**src/rtl/float_to_fixed_conv.sv**
```systemverilog
// IEEE-754 single to 32-bit two's-complement fixed point converter with a run-time
// fractional-bit count; the magnitude is shifted at most SHIFT_STEP bits per cycle.
module float_to_fixed_conv #(
  parameter int SHIFT_STEP = 4
) (
  input  logic        clk,
  input  logic        rst,
  input  logic        in_valid,
  output logic        in_ready,
  input  logic [31:0] float_in,
  input  logic [4:0]  fixpointpos,
  output logic        out_valid,
  input  logic        out_ready,
  output logic [31:0] fixed_out,
  output logic        overflow,
  output logic        invalid
);

  localparam logic [2:0] IDLE   = 3'd0;
  localparam logic [2:0] SETUP  = 3'd1;
  localparam logic [2:0] SHIFT  = 3'd2;
  localparam logic [2:0] FINISH = 3'd3;
  localparam logic [2:0] HOLD   = 3'd4;

  localparam logic [7:0]  STEP    = 8'(SHIFT_STEP);
  localparam logic [31:0] POS_SAT = 32'h7FFF_FFFF;
  localparam logic [31:0] NEG_SAT = 32'h8000_0000;

  logic [2:0]  state;
  logic        sign_q;
  logic [7:0]  exp_q;
  logic [22:0] frac_q;
  logic [4:0]  fpp_q;
  logic [31:0] mag_q;
  logic [7:0]  rem_q;
  logic        left_q;
  logic        sat_q;
  logic        zero_q;
  logic        ovf_q;
  logic        inv_q;

  logic signed [9:0] sh;
  logic [7:0]  sh_abs;
  logic        cls_nan;
  logic        cls_sat;
  logic        cls_zero;
  logic        cls_exact_min;
  logic        cls_normal;
  logic [7:0]  step_amt;
  logic [31:0] mag_shifted;
  logic [31:0] result;

  assign in_ready = (state == IDLE);

  // Classify the captured operand; priority order matters because exp = 255 also
  // produces a large shift distance and must never reach the range checks.
  always_comb begin
    sh = $signed({2'b00, exp_q}) - 10'sd150 + $signed({5'b00000, fpp_q});
    sh_abs = sh[9] ? 8'(-sh) : 8'(sh);
    cls_nan = 1'b0;
    cls_sat = 1'b0;
    cls_zero = 1'b0;
    cls_exact_min = 1'b0;
    cls_normal = 1'b0;
    if (exp_q == 8'hFF) begin
      if (frac_q != 23'd0) begin
        cls_nan = 1'b1;
        cls_zero = 1'b1;
      end else begin
        cls_sat = 1'b1;
      end
    end else if (exp_q == 8'h00) begin
      cls_zero = 1'b1;
    end else if (sh < -10'sd23) begin
      cls_zero = 1'b1;
    end else if (sh >= 10'sd8) begin
      if (sign_q && (sh == 10'sd8) && (frac_q == 23'd0)) begin
        cls_exact_min = 1'b1;
      end else begin
        cls_sat = 1'b1;
      end
    end else begin
      cls_normal = 1'b1;
    end
  end

  always_comb begin
    step_amt = (rem_q < STEP) ? rem_q : STEP;
    mag_shifted = left_q ? (mag_q << step_amt) : (mag_q >> step_amt);
  end

  always_comb begin
    if (zero_q) begin
      result = 32'd0;
    end else if (sat_q) begin
      result = sign_q ? NEG_SAT : POS_SAT;
    end else begin
      result = sign_q ? (~mag_q + 32'd1) : mag_q;
    end
  end

  always_ff @(posedge clk or posedge rst) begin
    if (rst) begin
      state     <= IDLE;
      sign_q    <= 1'b0;
      exp_q     <= 8'd0;
      frac_q    <= 23'd0;
      fpp_q     <= 5'd0;
      mag_q     <= 32'd0;
      rem_q     <= 8'd0;
      left_q    <= 1'b0;
      sat_q     <= 1'b0;
      zero_q    <= 1'b0;
      ovf_q     <= 1'b0;
      inv_q     <= 1'b0;
      out_valid <= 1'b0;
      fixed_out <= 32'd0;
      overflow  <= 1'b0;
      invalid   <= 1'b0;
    end else begin
      case (state)
        IDLE: begin
          if (in_valid) begin
            sign_q   <= float_in[31];
            exp_q    <= float_in[30:23];
            frac_q   <= float_in[22:0];
            fpp_q    <= fixpointpos;
            overflow <= 1'b0;
            invalid  <= 1'b0;
            state    <= SETUP;
          end
        end
        SETUP: begin
          sat_q  <= cls_sat;
          zero_q <= cls_zero;
          ovf_q  <= cls_sat;
          inv_q  <= cls_nan;
          mag_q  <= cls_exact_min ? NEG_SAT : {8'h00, 1'b1, frac_q};
          rem_q  <= cls_normal ? sh_abs : 8'd0;
          left_q <= ~sh[9];
          state  <= (cls_normal && (sh_abs != 8'd0)) ? SHIFT : FINISH;
        end
        SHIFT: begin
          mag_q <= mag_shifted;
          rem_q <= rem_q - step_amt;
          if (rem_q == step_amt) begin
            state <= FINISH;
          end
        end
        FINISH: begin
          fixed_out <= result;
          overflow  <= ovf_q;
          invalid   <= inv_q;
          out_valid <= 1'b1;
          state     <= HOLD;
        end
        HOLD: begin
          if (out_ready) begin
            out_valid <= 1'b0;
            state     <= IDLE;
          end
        end
        default: begin
          state <= IDLE;
        end
      endcase
    end
  end

endmodule

```
**config.mk**
```make
export PLATFORM = asap7
export DESIGN_NAME = float_to_fixed_conv
export DESIGN_NICKNAME = d
export VERILOG_FILES = /design/src/rtl/float_to_fixed_conv.sv
export SDC_FILE = /design/constraint.sdc
export NUM_CORES = 1
export LEC_CHECK = 0
export ABC_CLOCK_PERIOD_IN_PS = 620
export BUFFER_PORTS_ARGS = -buffer_cell BUFx2_ASAP7_75t_R
export CAP_MARGIN = 15
export CORE_MARGIN = 2
export CORE_UTILIZATION = 55
export CORNER = TC
export DETAILED_ROUTE_END_ITERATION = 8
export HOLD_SLACK_MARGIN = 10.0
export PLACE_DENSITY = 0.76
export SYNTH_ARGS = -nofsm -noshare
export SYNTH_HDL_FRONTEND = slang
export SYNTH_SLANG_ARGS = --single-unit
export TNS_END_PERCENT = 20
```
**constraint.sdc**
```tcl
# times in ps, capacitances in fF
create_clock -name clk -period 620 [get_ports clk]
set_input_delay 62 -clock clk [delete_from_list [all_inputs] [get_ports clk]]
set_output_delay 62 -clock clk [all_outputs]
set_load 5 [all_outputs]
```
# == After elaboration in Yosys (flattened, before gate mapping) ==
# Index checks and enable logic that the tools add are counted.
# op_classes
n_addsub,5
multipliers,0
div,0
magnitude_cmp,3
eq_ne,10
n_shift,2
muxes,41
bitwise_logic,2
n_reduce_logical,15
# op_table
operator,count
32-bit 2-to-1 mux,6
32-bit one-hot mux with 2 select lines,1
32-bit by 1-bit adder with 32-bit output (second input constant),1
32-bit NOT,1
32-bit by 8-bit left shift with 32-bit output,1
32-bit by 8-bit right shift with 32-bit output,1
8-bit 2-to-1 mux,3
23-bit logical NOT,1
1-bit 2-to-1 mux,23
23-bit nonzero test,1
8-bit one-hot mux with 2 select lines,1
3-bit one-hot mux with 5 select lines,1
9-bit by 6-bit adder with 10-bit output,1
10-bit by 5-bit == test with 1-bit output (second input constant),1
10-bit by 5-bit greater-or-equal comparator with 1-bit output (second input constant),1
10-bit by 6-bit less-than comparator with 1-bit output (second input constant),1
3-bit 2-to-1 mux,3
8-bit by 8-bit subtractor with 9-bit output (second input constant),1
8-bit == test,1
8-bit == test (second input constant),1
8-bit logical NOT,1
8-bit by 3-bit less-than comparator with 1-bit output (second input constant),1
8-bit negator,1
8-bit nonzero test,1
12 further kinds,23
# totals
ff_bits,119
latchBits,0
ram_bits,0
rom_bits,0
inputBits,41
out_inout_bits,36
elab_cells,93
mem_count,0

# == Longest topological paths before layout ==
# Gate-level depths: netlist (run 1).
# logic_depth
ltp_word,12
mapped_depth,16
depth_no_buf,15

# == Worst setup path after synthesis (run 1) ==
# Ideal clock, no wire load.
# synth_path
path_kind,flip-flop to flip-flop
startpoint,register exp_q[0]
endpoint,register rem_q[2]
setup_time_ps,20.7
arrival_ps,490.2
t_required_ps,599.3
setup_slack_ps,109.1
stages_incl_launch_ff,16
n_path_buf,0
period_less_slack_ps,510.9
cell_sequence,DFFASRHQNx1 OR2x2 FAx1 INVx1 OAI22x1 AO21x1 AND5x1 FAx1 INVx1 AND4x1 AO32x1 OA21x2 NAND2x1 OA21x2 AOI211x1 AO221x2
# synth_between
elab_chain_len,9
elab_cells_between_ends,14
cone_classes,add/sub (3); order compare (2); eq/ne (1); mux (7); reduce/logical (1)
# synth_lines
item,line,source
from (decl),31,logic [7:0] exp_q;
from (signal assigned),125,exp_q <= float_in[30:23];
8-bit by 8-bit subtractor with 9-bit output,58,"sh = $signed({2'b00, exp_q}) - 10'sd150 + $signed({5'b00000, fpp_q});"
9-bit by 6-bit adder with 10-bit output,58,
10-bit by 5-bit greater-or-equal comparator with 1-bit output,76,end else if (sh >= 10'sd8) begin
1-bit 2-to-1 mux,76,
1-bit 2-to-1 mux,74,end else if (sh < -10'sd23) begin
1-bit 2-to-1 mux,72,end else if (exp_q == 8'h00) begin
1-bit 2-to-1 mux,65,if (exp_q == 8'hFF) begin
8-bit 2-to-1 mux (*),139,rem_q <= cls_normal ? sh_abs : 8'd0;
8-bit one-hot mux with 2 select lines (*),121,case (state)
to (signal assigned),139,
to (signal assigned),145,rem_q <= rem_q - step_amt;
to (decl),35,logic [7:0] rem_q;
# Every way passes the cells marked *; elsewhere a longest branch is shown, timed or not.
# A chain may end at the register's enable or synchronous reset.

# == Final worst setup path (run 1) ==
# layout_path
startpoint,register exp_q[1]
endpoint,register rem_q[2]
# The elaborated chain is that of the path after synthesis.

==> results.md, run 1 <==
- Yosys cell types: 42
- Setup CP Type: reg2reg
- Tcrit/Tclk final: 90.4%
- Post-CTS Setup Inserts: 0
- Setup tns final: 0 ps
- CTS tree: built
- Max incr delay on CP: 81 ps
- Worst reg2reg path depth: 15
- Slowest CP cell: DFFASRHQNx1
- Hold path depth: 3
- CTS buffer count: 17
- Final Hold Viols: 0
- Worst EP arrival: 624 ps
- Die ar.: 382 um^2
- Post-synth ARST share: 100%
- Syn avg cell area: roughly 0.13 um^2
- Clock Skew: approximately 6.7 ps
- Peak supply drop: between 4 and 5 mV
- WP buf/inv: 3
- Outcome: finished, final reports clean
- Final GP Congestion: approximately 0.6
- DRT antenna net count: 0
- Worst-Skew Late Latency: between 80 and 90 ps
- Slew HR: between 20% and 30%
- Vias in the first global route: around 9200
- First-pass GRT wire length: approximately 4700 um
- Setup Viol. Count Final: 0
- CP max FO: 6
- Initial core utilization: 56.9%
- Std cell rows: 56
- Crit. End Element: register
- RSZ-0062 raised after global routing: no
- Drc violations: 0
- Initial DRC Count: roughly 320
- DR pass1 iterations: 5
- CP startpoint kind: register
- CTS Sinks: between 100 and 150
- Clk root buf: BUFx4
- Post-synth top flop: DFFASRHQNx1
- P_leak: about 110 nW
- Sequential area share after synthesis: approximately a third
- # resized after CTS: 0
- Largest net degree at the start of global routing: between 70 and 80
- Syn-to-layout area delta: 11.7%
- Synthesized cell area: 133 um^2
- DR vias/cell: 7.95
- Worst Setup SP: exp_q[1]
- Worst-path clk slew: ~17 ps
- Die H: around 20 um
- Worst reg2reg path startpoint: exp_q[1]
- Core area: between 200 and 250 um^2
- Worst Tran Pin Value: ~240 ps
- Largest delay share family, worst path: compound AO/OA/AOI/OAI gates
- All-Layer GR Usage: 9.22%
- Post-synthesis register bit count: ~120
- HP Class: in2reg
- DR WL/cell: about 2.2 um
- Placed cells: 1245
- N_diodes: 0
- Nets: roughly 1200
- Dpl ws: around 69 ps
- Worst setup margin: a little under 60 ps
- # port buffers: 76
- Min-Delay Startpoint: float_in[30]
- Die X: just under 20 um
- FMAX: about 1800 MHz
- Post-Syn Instances: 1027
- CP Cell Sequence: INVx2 -> FAx1 -> INVx1 -> OAI22x1 -> AO21x1 -> AND5x1 -> FAx1 -> INVx1 -> AND4x1 -> AO32x1 -> OA21x2 -> NAND2x1 -> OA21x2 -> AOI211x1 -> AO221x2
- CTS Buffer Depth: 2
- Cell Pwr Density: ~15000 nW/um^2
- Number of cells on the critical path: 15
- Pwr Total: about 2.2 mW
- Slew Viols, Final: 0
- Maxcap violations: 0
- Share of layout cells above drive strength 1: between 30 and 40%
- Yosys Warn Count: 1
- Io pins: between 70 and 80
- H-tree depth: 4
- Grt total ovfl: 0
- CP Data Required Time: between 600 and 700 ps
- Finished Layout Cells: between 1000 and 1500
- DR vias: around 10000
- Final Critical Period: roughly 560 ps
- DP HPWL: just over 2000 um
- Total routed wirelength: slightly below 3000 um
[sequential cells by signal, summed over array words and instances (netlist names)]
signal,cells
state,3
zero_q,1
fpp_q,5
inv_q,1
frac_q,23
mag_q,32
exp_q,8
invalid,1
fixed_out,32
out_valid,1
rem_q,8
sign_q,1
overflow,1
left_q,1
ovf_q,1
[area by class of cell]
class | count | area [um^2]
Sequential cell | 119 | 45.1
Fill cell | 1290 | 85.2
Tap cell | 112 | 3.27
Timing Repair Buffer | 133 | 10.1
Inverter | 75 | 3.32
Tie cell | 119 | 5.21
Clock buffer | 26 | 4.49
Multi-Input combinational cell | 725 | 76.4
Clock inverter | 6 | 0.467
[synth_stat cells (2+ instances only)]
cell type      n  share of area, %
AND5x1         6              0.53
INVx1         74               2.4
AO21x1       179                12
OA33x2         2              0.22
OR2x2         15              0.99
XNOR2x1        2              0.26
NAND2x1       45               3.0
AND4x1        14               1.1
AOI22x1        8              0.88
OA211x2       27               2.4
OA21x2        83               6.4
AO32x1         5              0.44
XNOR2x2       33               4.0
AND3x1        33               2.2
AOI211x1       2              0.26
OA222x2       34               4.5
BUFx3          3              0.20
NAND3x1        2              0.24
DFFASRHQNx1  119                34
AND2x2        92               6.1
NOR2x1        10              0.66
AO221x1        6              0.66
OR4x1          8              0.61
BUFx2        101               5.5
OR3x1         36               2.4
OAI22x1        2              0.22
BUFx4          2              0.15
FAx1           3              0.46
AOI21x1       51               4.5
XOR2x2         2              0.24
OA22x2        10               1.1
OAI21x1        8              0.70
[where the power goes]
part	total [mW]	internal [mW]	leakage [nW]	switching, mW
sequential	0.543	0.382	20.7	0.162
clock	0.244	0.148	6.97	0.0954
combinational	1.46	0.741	81.1	0.716
total	2.24	1.27	109	0.973
[through the flow]
stage	cell area [um^2]	hold WS, ps	util [%]
6_report	148	15.3	63.5
5_1_grt	148	11.8	63.5
4_1_cts	148	15.1	63.5
3_5_place_dp	141	57.3	60.2
3_3_place_gp	141	57.4	60.2
2_1_floorplan	138	55.1	-
[what timing repair did]
item                       in CTS  in global routing
hold endpoints to repair       38                  0
hold buffers                   38                  0
setup endpoints to repair       0                  0
[tightest hold or removal path: stages]
cell and delay (ps):
BUFx2 15, BUFx2 17, OA21x2 22
[worst paths after layout]
kind	to	slack, ps
worst min-delay path	exp_q[7]	15
worst min register to register	fixed_out[0]	57
worst max register to register	rem_q[2]	59
min in group asynchronous	fixed_out[28]	28
worst max-delay path	rem_q[2]	59
max in group asynchronous	mag_q[31]	441
[layer usage]
layer  share of wire [%]  vias to the layer above  GRT usage, %  wire [um]
M2                    36                     5745          21.2       1050
M7                     0                        -             0          0
M1                     -                     3855             -          -
M5                   2.0                        2          1.88         59
M3                    50                      782          19.0       1480
M4                    12                       71          2.68        362
M6                 0.068                        0             0          2
[cells in the final DEF, fill, tap and decap left out, drive strengths merged, types with 3 or more instances in the layout]
| master | synthesis | layout |
|---|---|---|
| AND2 | 92 | 92 |
| AND3 | 33 | 33 |
| AND4 | 14 | 14 |
| AND5 | 7 | 7 |
| AO21 | 179 | 179 |
| AO221 | 7 | 7 |
| AO32 | 5 | 5 |
| AOI21 | 51 | 51 |
| AOI22 | 8 | 8 |
| BUF | 107 | 159 |
| DFFASRHQN | 119 | 119 |
| FA | 3 | 3 |
| INV | 75 | 81 |
| NAND2 | 45 | 45 |
| NOR2 | 11 | 11 |
| OA21 | 83 | 83 |
| OA211 | 27 | 27 |
| OA22 | 10 | 10 |
| OA222 | 34 | 34 |
| OAI21 | 8 | 8 |
| OR2 | 15 | 15 |
| OR3 | 36 | 36 |
| OR4 | 8 | 8 |
| TIEHI | 1 | 119 |
| XNOR2 | 35 | 35 |
[kinds of logic (layout without fill, tap and decap cells)]
group | Yosys count | in the layout | synth area share (%)
other | 1 | 119 | 0.0329
adder cells (fa/ha/maj) | 3 | 3 | 0.461
flip-flops | 119 | 119 | 34.0
buffers and inverters | 182 | 240 | 8.49
AND/OR/NAND/NOR | 264 | 264 | 18.1
XOR/XNOR | 37 | 37 | 4.49
AO/OA/AOI/OAI | 421 | 421 | 34.5
Note: power is estimated with default switching activity, not from simulation.
==> run 2, diff against run 1 <==
--- a/config.mk
+++ b/config.mk
@@ -13,7 +13,7 @@
 export CORNER = TC
 export DETAILED_ROUTE_END_ITERATION = 8
 export HOLD_SLACK_MARGIN = 10.0
-export PLACE_DENSITY = 0.76
+export PLACE_DENSITY = 0.73
 export SYNTH_ARGS = -nofsm -noshare
 export SYNTH_HDL_FRONTEND = slang
 export SYNTH_SLANG_ARGS = --single-unit
==> results.md, run 2 (synthesis gave the netlist of run 1 again) <==
- Outcome: finished, final reports clean
- DR vias/cell: 7.72 (-2.9%)
- Core area: 234 um^2 (unchanged)
- Slowest CP cell: DFFASRHQNx1
- CTS Sinks: 119 (unchanged)
- DP HPWL: 2100 um (+1.0%)
- CP max FO: 6 (unchanged)
- FMAX: 1790 MHz (+0.51%)
- CTS tree: built
- DRT antenna net count: 0 (unchanged)
- Fill cells: 1264 (-2.0%)
- Biggest regs: fixed_out (32), mag_q (32), frac_q (23)
- Nets: 1270 (+2.9%)
- Final Hold Viols: 0 (unchanged)
- Drc violations: 0 (unchanged)
- Max incr delay on CP: 82 ps (about the same)
- Most common cell after layout, fill and taps aside: AO21x1
- CTS buffer count: 17 (unchanged)
- Worst EP arrival: 623 ps (about the same)
- Cell Pwr Density: 15000 nW/um^2 (-1.2%)
- CP Cell Sequence: INVx2 -> FAx1 -> INVx1 -> OAI22x1 -> AO21x1 -> AND5x1 -> FAx1 -> INVx1 -> AND4x1 -> AO32x1 -> OA21x2 -> NAND2x1 -> OA21x2 -> AOI211x1 -> AO221x2
- Worst Tran Pin Value: 239 ps (-4.00 ps)
- Net load switching power: 0.989 mW (+1.6%)
- N_diodes: 0 (unchanged)
- Total routed wirelength: 3010 um (+2.0%)
- Initial DRC Count: 403 (+26%)
- Die H: 19.5 um (unchanged)
- Tcrit/Tclk final: 90.0% (-0.46 points)
- Final design utilization: 64.7% (+1.2 points)
- Post-CTS Setup Inserts: 0 (unchanged)
- DR pass1 iterations: 4 (-1)
- Die X: 19.5 um (unchanged)
- DR vias: 10400 (-0.27%)
- Syn-to-layout area delta: 13.7%
- CTS Buffer Depth: 2 (unchanged)
- # port buffers: 76 (unchanged)
- Io pins: 77 (unchanged)
- P_leak: 111 nW (+2.4%)
- Reg area: 45.1 um^2 (unchanged)
- Final Critical Period: 558 ps (-2.86 ps)
- CP startpoint kind: register
- Logic pwr share: 65.2% (+0.3 points)
- Peak supply drop: 4.78 mV (+9.7%)
- Grt total ovfl: 0 (unchanged)
- All-Layer GR Usage: 9.17% (-0.044 points)
- Setup Viol. Count Final: 0 (unchanged)
- Die ar.: 382 um^2 (unchanged)
- Hold WS: 15.4 ps (+0.107 ps)
- Share of layout cells above drive strength 1: 40.9% (+1.8 points)
- Worst-path clk slew: 15 ps (-2 ps)
- Clk root buf: BUFx4
- CP Data Required Time: 685 ps (+2 ps)
- Setup CP Type: reg2reg
- Sequential Power Share: 23.7% (-0.5 points)
- Commonest cells after routing, fill and taps aside: AO21x1 (179), BUFx2 (149), DFFASRHQNx1 (119), TIEHIx1 (119), AND2x2 (92)
- Largest net degree at the start of global routing: 72 (-5.3%)
- Multi-input gate area: 76.4 um^2 (unchanged)
- Setup tns final: 0 ps (unchanged)
- Slew Viols, Final: 0 (unchanged)
- Vias in the first global route: 9211 (-0.27%)
- Sw Share: 43.8% (+0.43 points)
- HP Class: in2reg
- Std cell rows: 56 (unchanged)
- Maxcap violations: 0 (unchanged)
- Dpl ws: 70.0 ps (+1.29 ps)
- Final GP Congestion: 0.586 (-2.6%)
- DR WL/cell: 2.23 um (-0.75%)
- Slew HR: 25.2% (+1.3 points)
- Worst-Skew Late Latency: 88 ps (+3 ps)
- RSZ-0062 raised after global routing: no
- Internal: 1.27 mW (-0.13%)
- Initial core utilization: 56.9% (unchanged)
- Clk pwr share: 11.1% (+0.2 points)
- Clock Skew: 10.1 ps (+3.41 ps)
- First-pass GRT wire length: 4710 um (-0.30%)
- Pwr Total: 2.26 mW (+0.64%)
- Crit. End Element: register
- H-tree depth: 4 (unchanged)
- Worst setup margin: 62.1 ps (+2.86 ps)
==> run 2: cell count changes in the layout (fill, tap and decap cells not counted), moves of 2 or more <==
cell and change:
INVx3 -2, BUFx3 +2, INVx6 +2, BUFx2 +30, INVx5 +2, BUFx8 -2, INVx4 +4
==> run 2: final timing paths <==
check / cells past startpoint / endpoint / from / slack [ps]
max in group asynchronous: 3 / mag_q[0] / rst / 454
worst min register to register: 1 / inv_q / inv_q / 58
worst max-delay path: 15 / rem_q[2] / exp_q[1] / 62
min in group asynchronous: 2 / fixed_out[29] / rst / 24
worst max register to register: 15 / rem_q[2] / exp_q[1] / 62
worst min-delay path: 3 / exp_q[0] / float_in[23] / 15
==> run 2: repair_timing <==
item                                   4_1_cts  5_1_grt
endpoints found under the hold margin       38       35
hold buffers                                38       35
gates resized for setup                      0        0
==> run 2: power by group through the flow <==
stage | registers (mW) | clock network (mW) | logic (mW)
2_1_floorplan | 0.445 | 0 | 1.41
4_1_cts | 0.535 | 0.253 | 1.46
5_1_grt | 0.545 | 0.261 | 1.53
3_5_place_dp | 0.540 | 0 | 1.45
3_3_place_gp | 0.538 | 0 | 1.45
6_report | 0.536 | 0.251 | 1.47
==> run 2: cell type report <==
type                       count  area share, %
clock inverter                12          0.734
inverter                      75           2.20
clock buffer                  20           2.63
multi-input combinational    725           50.6
tie                          119           3.45
timing repair buffer         169           8.39
tap                          112           2.16
sequential                   119           29.9
==> run 2: critical path, delay by kind of cell (launching register included) <==
| family | cells | cell delay, ps |
|---|---|---|
| compound gates | 7 | 187 |
| simple gates | 3 | 98 |
| fa+ha+maj | 2 | 86 |
| flops | 1 | 82 |
| buf+inv | 3 | 81 |
==> run 2: through the flow <==
step / instances / cell area [um^2]
6_report: 1351 / 151
3_5_place_dp: 1246 / 141
4_1_cts: 1316 / 149
5_1_grt: 1351 / 151
2_1_floorplan: 1145 / 138
3_3_place_gp: 1246 / 141
==> run 2: metal layers <==
layer	global-route usage [%]	up-vias	wire length [um]
M5	1.82	0	47
M2	21.4	5772	1120
M3	19.1	675	1540
M7	0	-	0
M1	-	3925	-
M4	2.24	55	306
M6	0	0	0
==> run 3, diff against run 2 <==
--- a/config.mk
+++ b/config.mk
@@ -5,15 +5,16 @@
 export SDC_FILE = /design/constraint.sdc
 export NUM_CORES = 1
 export LEC_CHECK = 0
+export ABC_AREA = 1
 export ABC_CLOCK_PERIOD_IN_PS = 620
 export BUFFER_PORTS_ARGS = -buffer_cell BUFx2_ASAP7_75t_R
 export CAP_MARGIN = 15
 export CORE_MARGIN = 2
-export CORE_UTILIZATION = 55
+export CORE_UTILIZATION = 62
 export CORNER = TC
 export DETAILED_ROUTE_END_ITERATION = 8
 export HOLD_SLACK_MARGIN = 10.0
-export PLACE_DENSITY = 0.73
+export PLACE_DENSITY = 0.8
 export SYNTH_ARGS = -nofsm -noshare
 export SYNTH_HDL_FRONTEND = slang
 export SYNTH_SLANG_ARGS = --single-unit
==> results.md, run 3 <==
- Final Critical Period: 456 ps (-102 ps)
- DP HPWL: 2230 um (+6.3%)
- Commonest cells after routing, fill and taps aside: INVx1 (132), AO21x1 (128), DFFASRHQNx1 (119), TIEHIx1 (119), BUFx2 (117)
- Io pins: 77 (unchanged)
- Worst EP arrival: 532 ps (-91 ps)
- DR pass1 iterations: 4 (unchanged)
- Die X: 19.0 um (-2.9%)
- Outcome: finished, final reports clean
- Sequential area share after synthesis: 32.4% (-1.5 points)
- Final Hold Viols: 0 (unchanged)
- Worst reg2reg path depth: 9 (-6)
- Worst-Skew Late Latency: 85 ps (-3 ps)
- Syn avg cell area: 0.124 um^2 (-3.8%)
- Tcrit/Tclk final: 73.6% (-16 points)
- Initial core utilization: 64.0% (+7.2 points)
- Clk root buf: BUFx4
- DR vias: 10500 (+1.0%)
- Most numerous cell in the Yosys netlist: INVx1
- DR vias/cell: 7.37 (-4.6%)
- Final GP Congestion: 0.598 (+2.0%)
- Worst-path clk slew: 15 ps (about the same)
- Peak supply drop: 4.38 mV (-8.5%)
- Die H: 19.0 um (-2.9%)
- Setup Viol. Count Final: 0 (unchanged)
- Sw Share: 48.9% (+5.1 points)
- Reg2reg setup slack: 164 ps (+102 ps)
- Worst Tran Pin Value: 222 ps (-17.3 ps)
- Post-CTS Setup Inserts: 0 (unchanged)
- N_diodes: 0 (unchanged)
- Yosys Warn Count: 1 (unchanged)
- Nets: 1354 (+6.6%)
- CTS Buffer Depth: 2 (unchanged)
- Core area: 217 um^2 (-6.9%)
- Drc violations: 0 (unchanged)
- Placed cells: 1361 (+9.2%)
- Final design utilization: 72.1% (+7.5 points)
- Finished Layout Cells: 1430 (+5.8%)
- Synthesized cell area: 139 um^2 (+4.8%)
- Vias in the first global route: 9692 (+5.2%)
- DR WL/cell: 2.09 um (-6.2%)
- FMAX: 2190 MHz (+22%)
- CTS buffer count: 17 (unchanged)
- # port buffers: 76 (unchanged)
- Clk pwr share: 11.0% (about the same)
- Setup tns final: 0 ps (unchanged)
- Min-Delay Startpoint: fixpointpos[4]
- # resized after CTS: 0 (unchanged)
- RR Endpoint: mag_q[13]
- Initial DRC Count: 266 (-34%)
- P_leak: 109 nW (-1.7%)
- Main combinational cell family by area after synthesis: compound AO/OA/AOI/OAI gates
- CP max FO: 46 (+40)
- Commonest cells post-synth: INVx1 (133), AO21x1 (128), DFFASRHQNx1 (119)
- Post-synth ARST share: 100% (unchanged)
- Slew Viols, Final: 0 (unchanged)
- Cell Pwr Density: 14800 nW/um^2 (-0.80%)
- First-pass GRT wire length: 4840 um (+2.7%)
- Synth top area share: 32.4% (-1.5 points)
- Hold path depth: 3 (unchanged)
- Largest net degree at the start of global routing: 63 (-13%)
- Xor/xnor share of the synthesized area: 2.57% (-1.9 points)
- CTS Sinks: 119 (unchanged)
- Leading area contributor after synthesis: DFFASRHQNx1
- CP startpoint kind: register
- Slew HR: 30.6% (+5.4 points)
- Share of layout cells above drive strength 1: 26.6% (-14 points)
- Die ar.: 360 um^2 (-5.6%)
- Biggest regs: fixed_out (32), mag_q (32), frac_q (23)
- Min-Delay Endpoint: fpp_q[4]
- Post-synthesis simple-gate area fraction: 24.5% (+6.4 points)
- Post-synthesis register bit count: 119 (unchanged)
- CP Data Required Time: 696 ps (+11 ps)
- Post-synth top flop: DFFASRHQNx1
- All-Layer GR Usage: 10.1% (+0.88 points)
- Crit. End Element: register
- Worst reg2reg path startpoint: rem_q[6]
- Compound-gate portion of the synthesized area: 31.5% (-3.0 points)
- Total routed wirelength: 2990 um (-0.70%)
- Maxcap violations: 0 (unchanged)
- Syn-to-layout area delta: 12.7%
- Net load switching power: 1.14 mW (+15%)
- Grt total ovfl: 0 (unchanged)
- Post-Syn Instances: 1118 (+8.9%)
- RSZ-0062 raised after global routing: no
- Setup CP Type: reg2reg
- Hold WS: 14.1 ps (-1.34 ps)
- Sequential Power Share: 22.2% (-1.5 points)
- Yosys cell types: 45 (+7.1%)
- Most common cell after layout, fill and taps aside: INVx1
- Internal: 1.19 mW (-6.4%)
- DRT antenna net count: 0 (unchanged)
- H-tree depth: 4 (unchanged)
- HP Class: in2reg
- Logic pwr share: 66.9% (+1.7 points)
- Adder-cell share of the synthesized area: 0.534% (+0.073 points)
- CTS tree: built
- Synth area leaders: DFFASRHQNx1 (32%), AO21x1 (8.0%), OAI21x1 (7.2%)
- Std cell rows: 54 (-3.6%)
- Clock Skew: 5.47 ps (-4.65 ps)
-- run 3: cell types whose count changed in the layout (fill, tap and decap cells not counted), sizes merged, moves of 26 or more --
cell,before,now
INV,87,143
OA21,83,57
BUF,189,155
NAND2,45,111
AO21,179,129
OA222,34,0
OAI21,8,86
XNOR2,35,2
NOR2,11,66
-- run 3: what timing repair did --
action,in CTS,in global routing
endpoints found under the hold margin,36,6
setup endpoints to repair,0,0
hold buffers,36,2
-- run 3: cell type report --
type / count / area, um^2
Clock buffer: 26 / 4.75
Clock inverter: 5 / 0.394
Fill cell: 1204 / 60.5
Inverter: 138 / 6.20
Multi-Input combinational cell: 786 / 82.2
Sequential cell: 119 / 45.1
Tap cell: 108 / 3.15
Tie cell: 119 / 5.21
Timing Repair Buffer: 129 / 9.80
-- run 3: power by group through the flow --
stage / registers (mW) / logic [mW] / clock network, mW
after floorplan: 0.474 / 1.43 / 0
after global routing: 0.524 / 1.62 / 0.265
after global placement: 0.516 / 1.53 / 0
after detailed placement: 0.519 / 1.54 / 0
final: 0.515 / 1.56 / 0.255
after CTS: 0.514 / 1.55 / 0.256
-- run 3: routing by layer --
layer	wire, um	up-vias	share of wire (%)	track usage, %
M7	0	-	0	0
M6	0	0	0	0
M5	41	0	1.4	1.61
M4	348	52	12	2.92
M3	1470	670	49	20.3
M2	1130	5826	38	24.1
M1	-	3984	-	-
-- run 3: worst max-delay path by stage --
| stage | start | endpoint | slack (ps) |
|---|---|---|---|
| 6_report | rem_q[6] | mag_q[13] | 164 |
| 5_1_grt | exp_q[1] | state[0] | 159 |
| 4_1_cts | rem_q[6] | mag_q[30] | 176 |
| 3_5_place_dp | exp_q[1] | state[0] | 177 |
| 3_3_place_gp | exp_q[1] | state[0] | 187 |
| 2_1_floorplan | exp_q[1] | ovf_q | 200 |
-- run 3: per-stage QoR --
| step | setup WS (ps) | area [um^2] | total power [mW] |
|---|---|---|---|
| after floorplan | 200 | 144 | 1.90 |
| after global placement | 187 | 149 | 2.04 |
| after detailed placement | 177 | 149 | 2.06 |
| after CTS | 176 | 157 | 2.32 |
| after global routing | 159 | 157 | 2.41 |
| final | 164 | 157 | 2.33 |
-- run 3: cell families after synthesis --
family	Yosys count
adder cells (fa/ha/maj)	4
flip-flops	119
other	1
AO/OA/AOI/OAI	403
AND/OR/NAND/NOR	357
XOR/XNOR	22
buffers and inverters	212
-- run 3: worst max-delay path, cell delays in order (launching register included) --
cell         delay, ps
DFFASRHQNx1         64
AND5x1              40
NAND2x1             26
BUFx3               74
NOR2x1              36
BUFx3               60
AND2x2              46
OR3x1               31
AOI21x1             14
AOI21x1             12
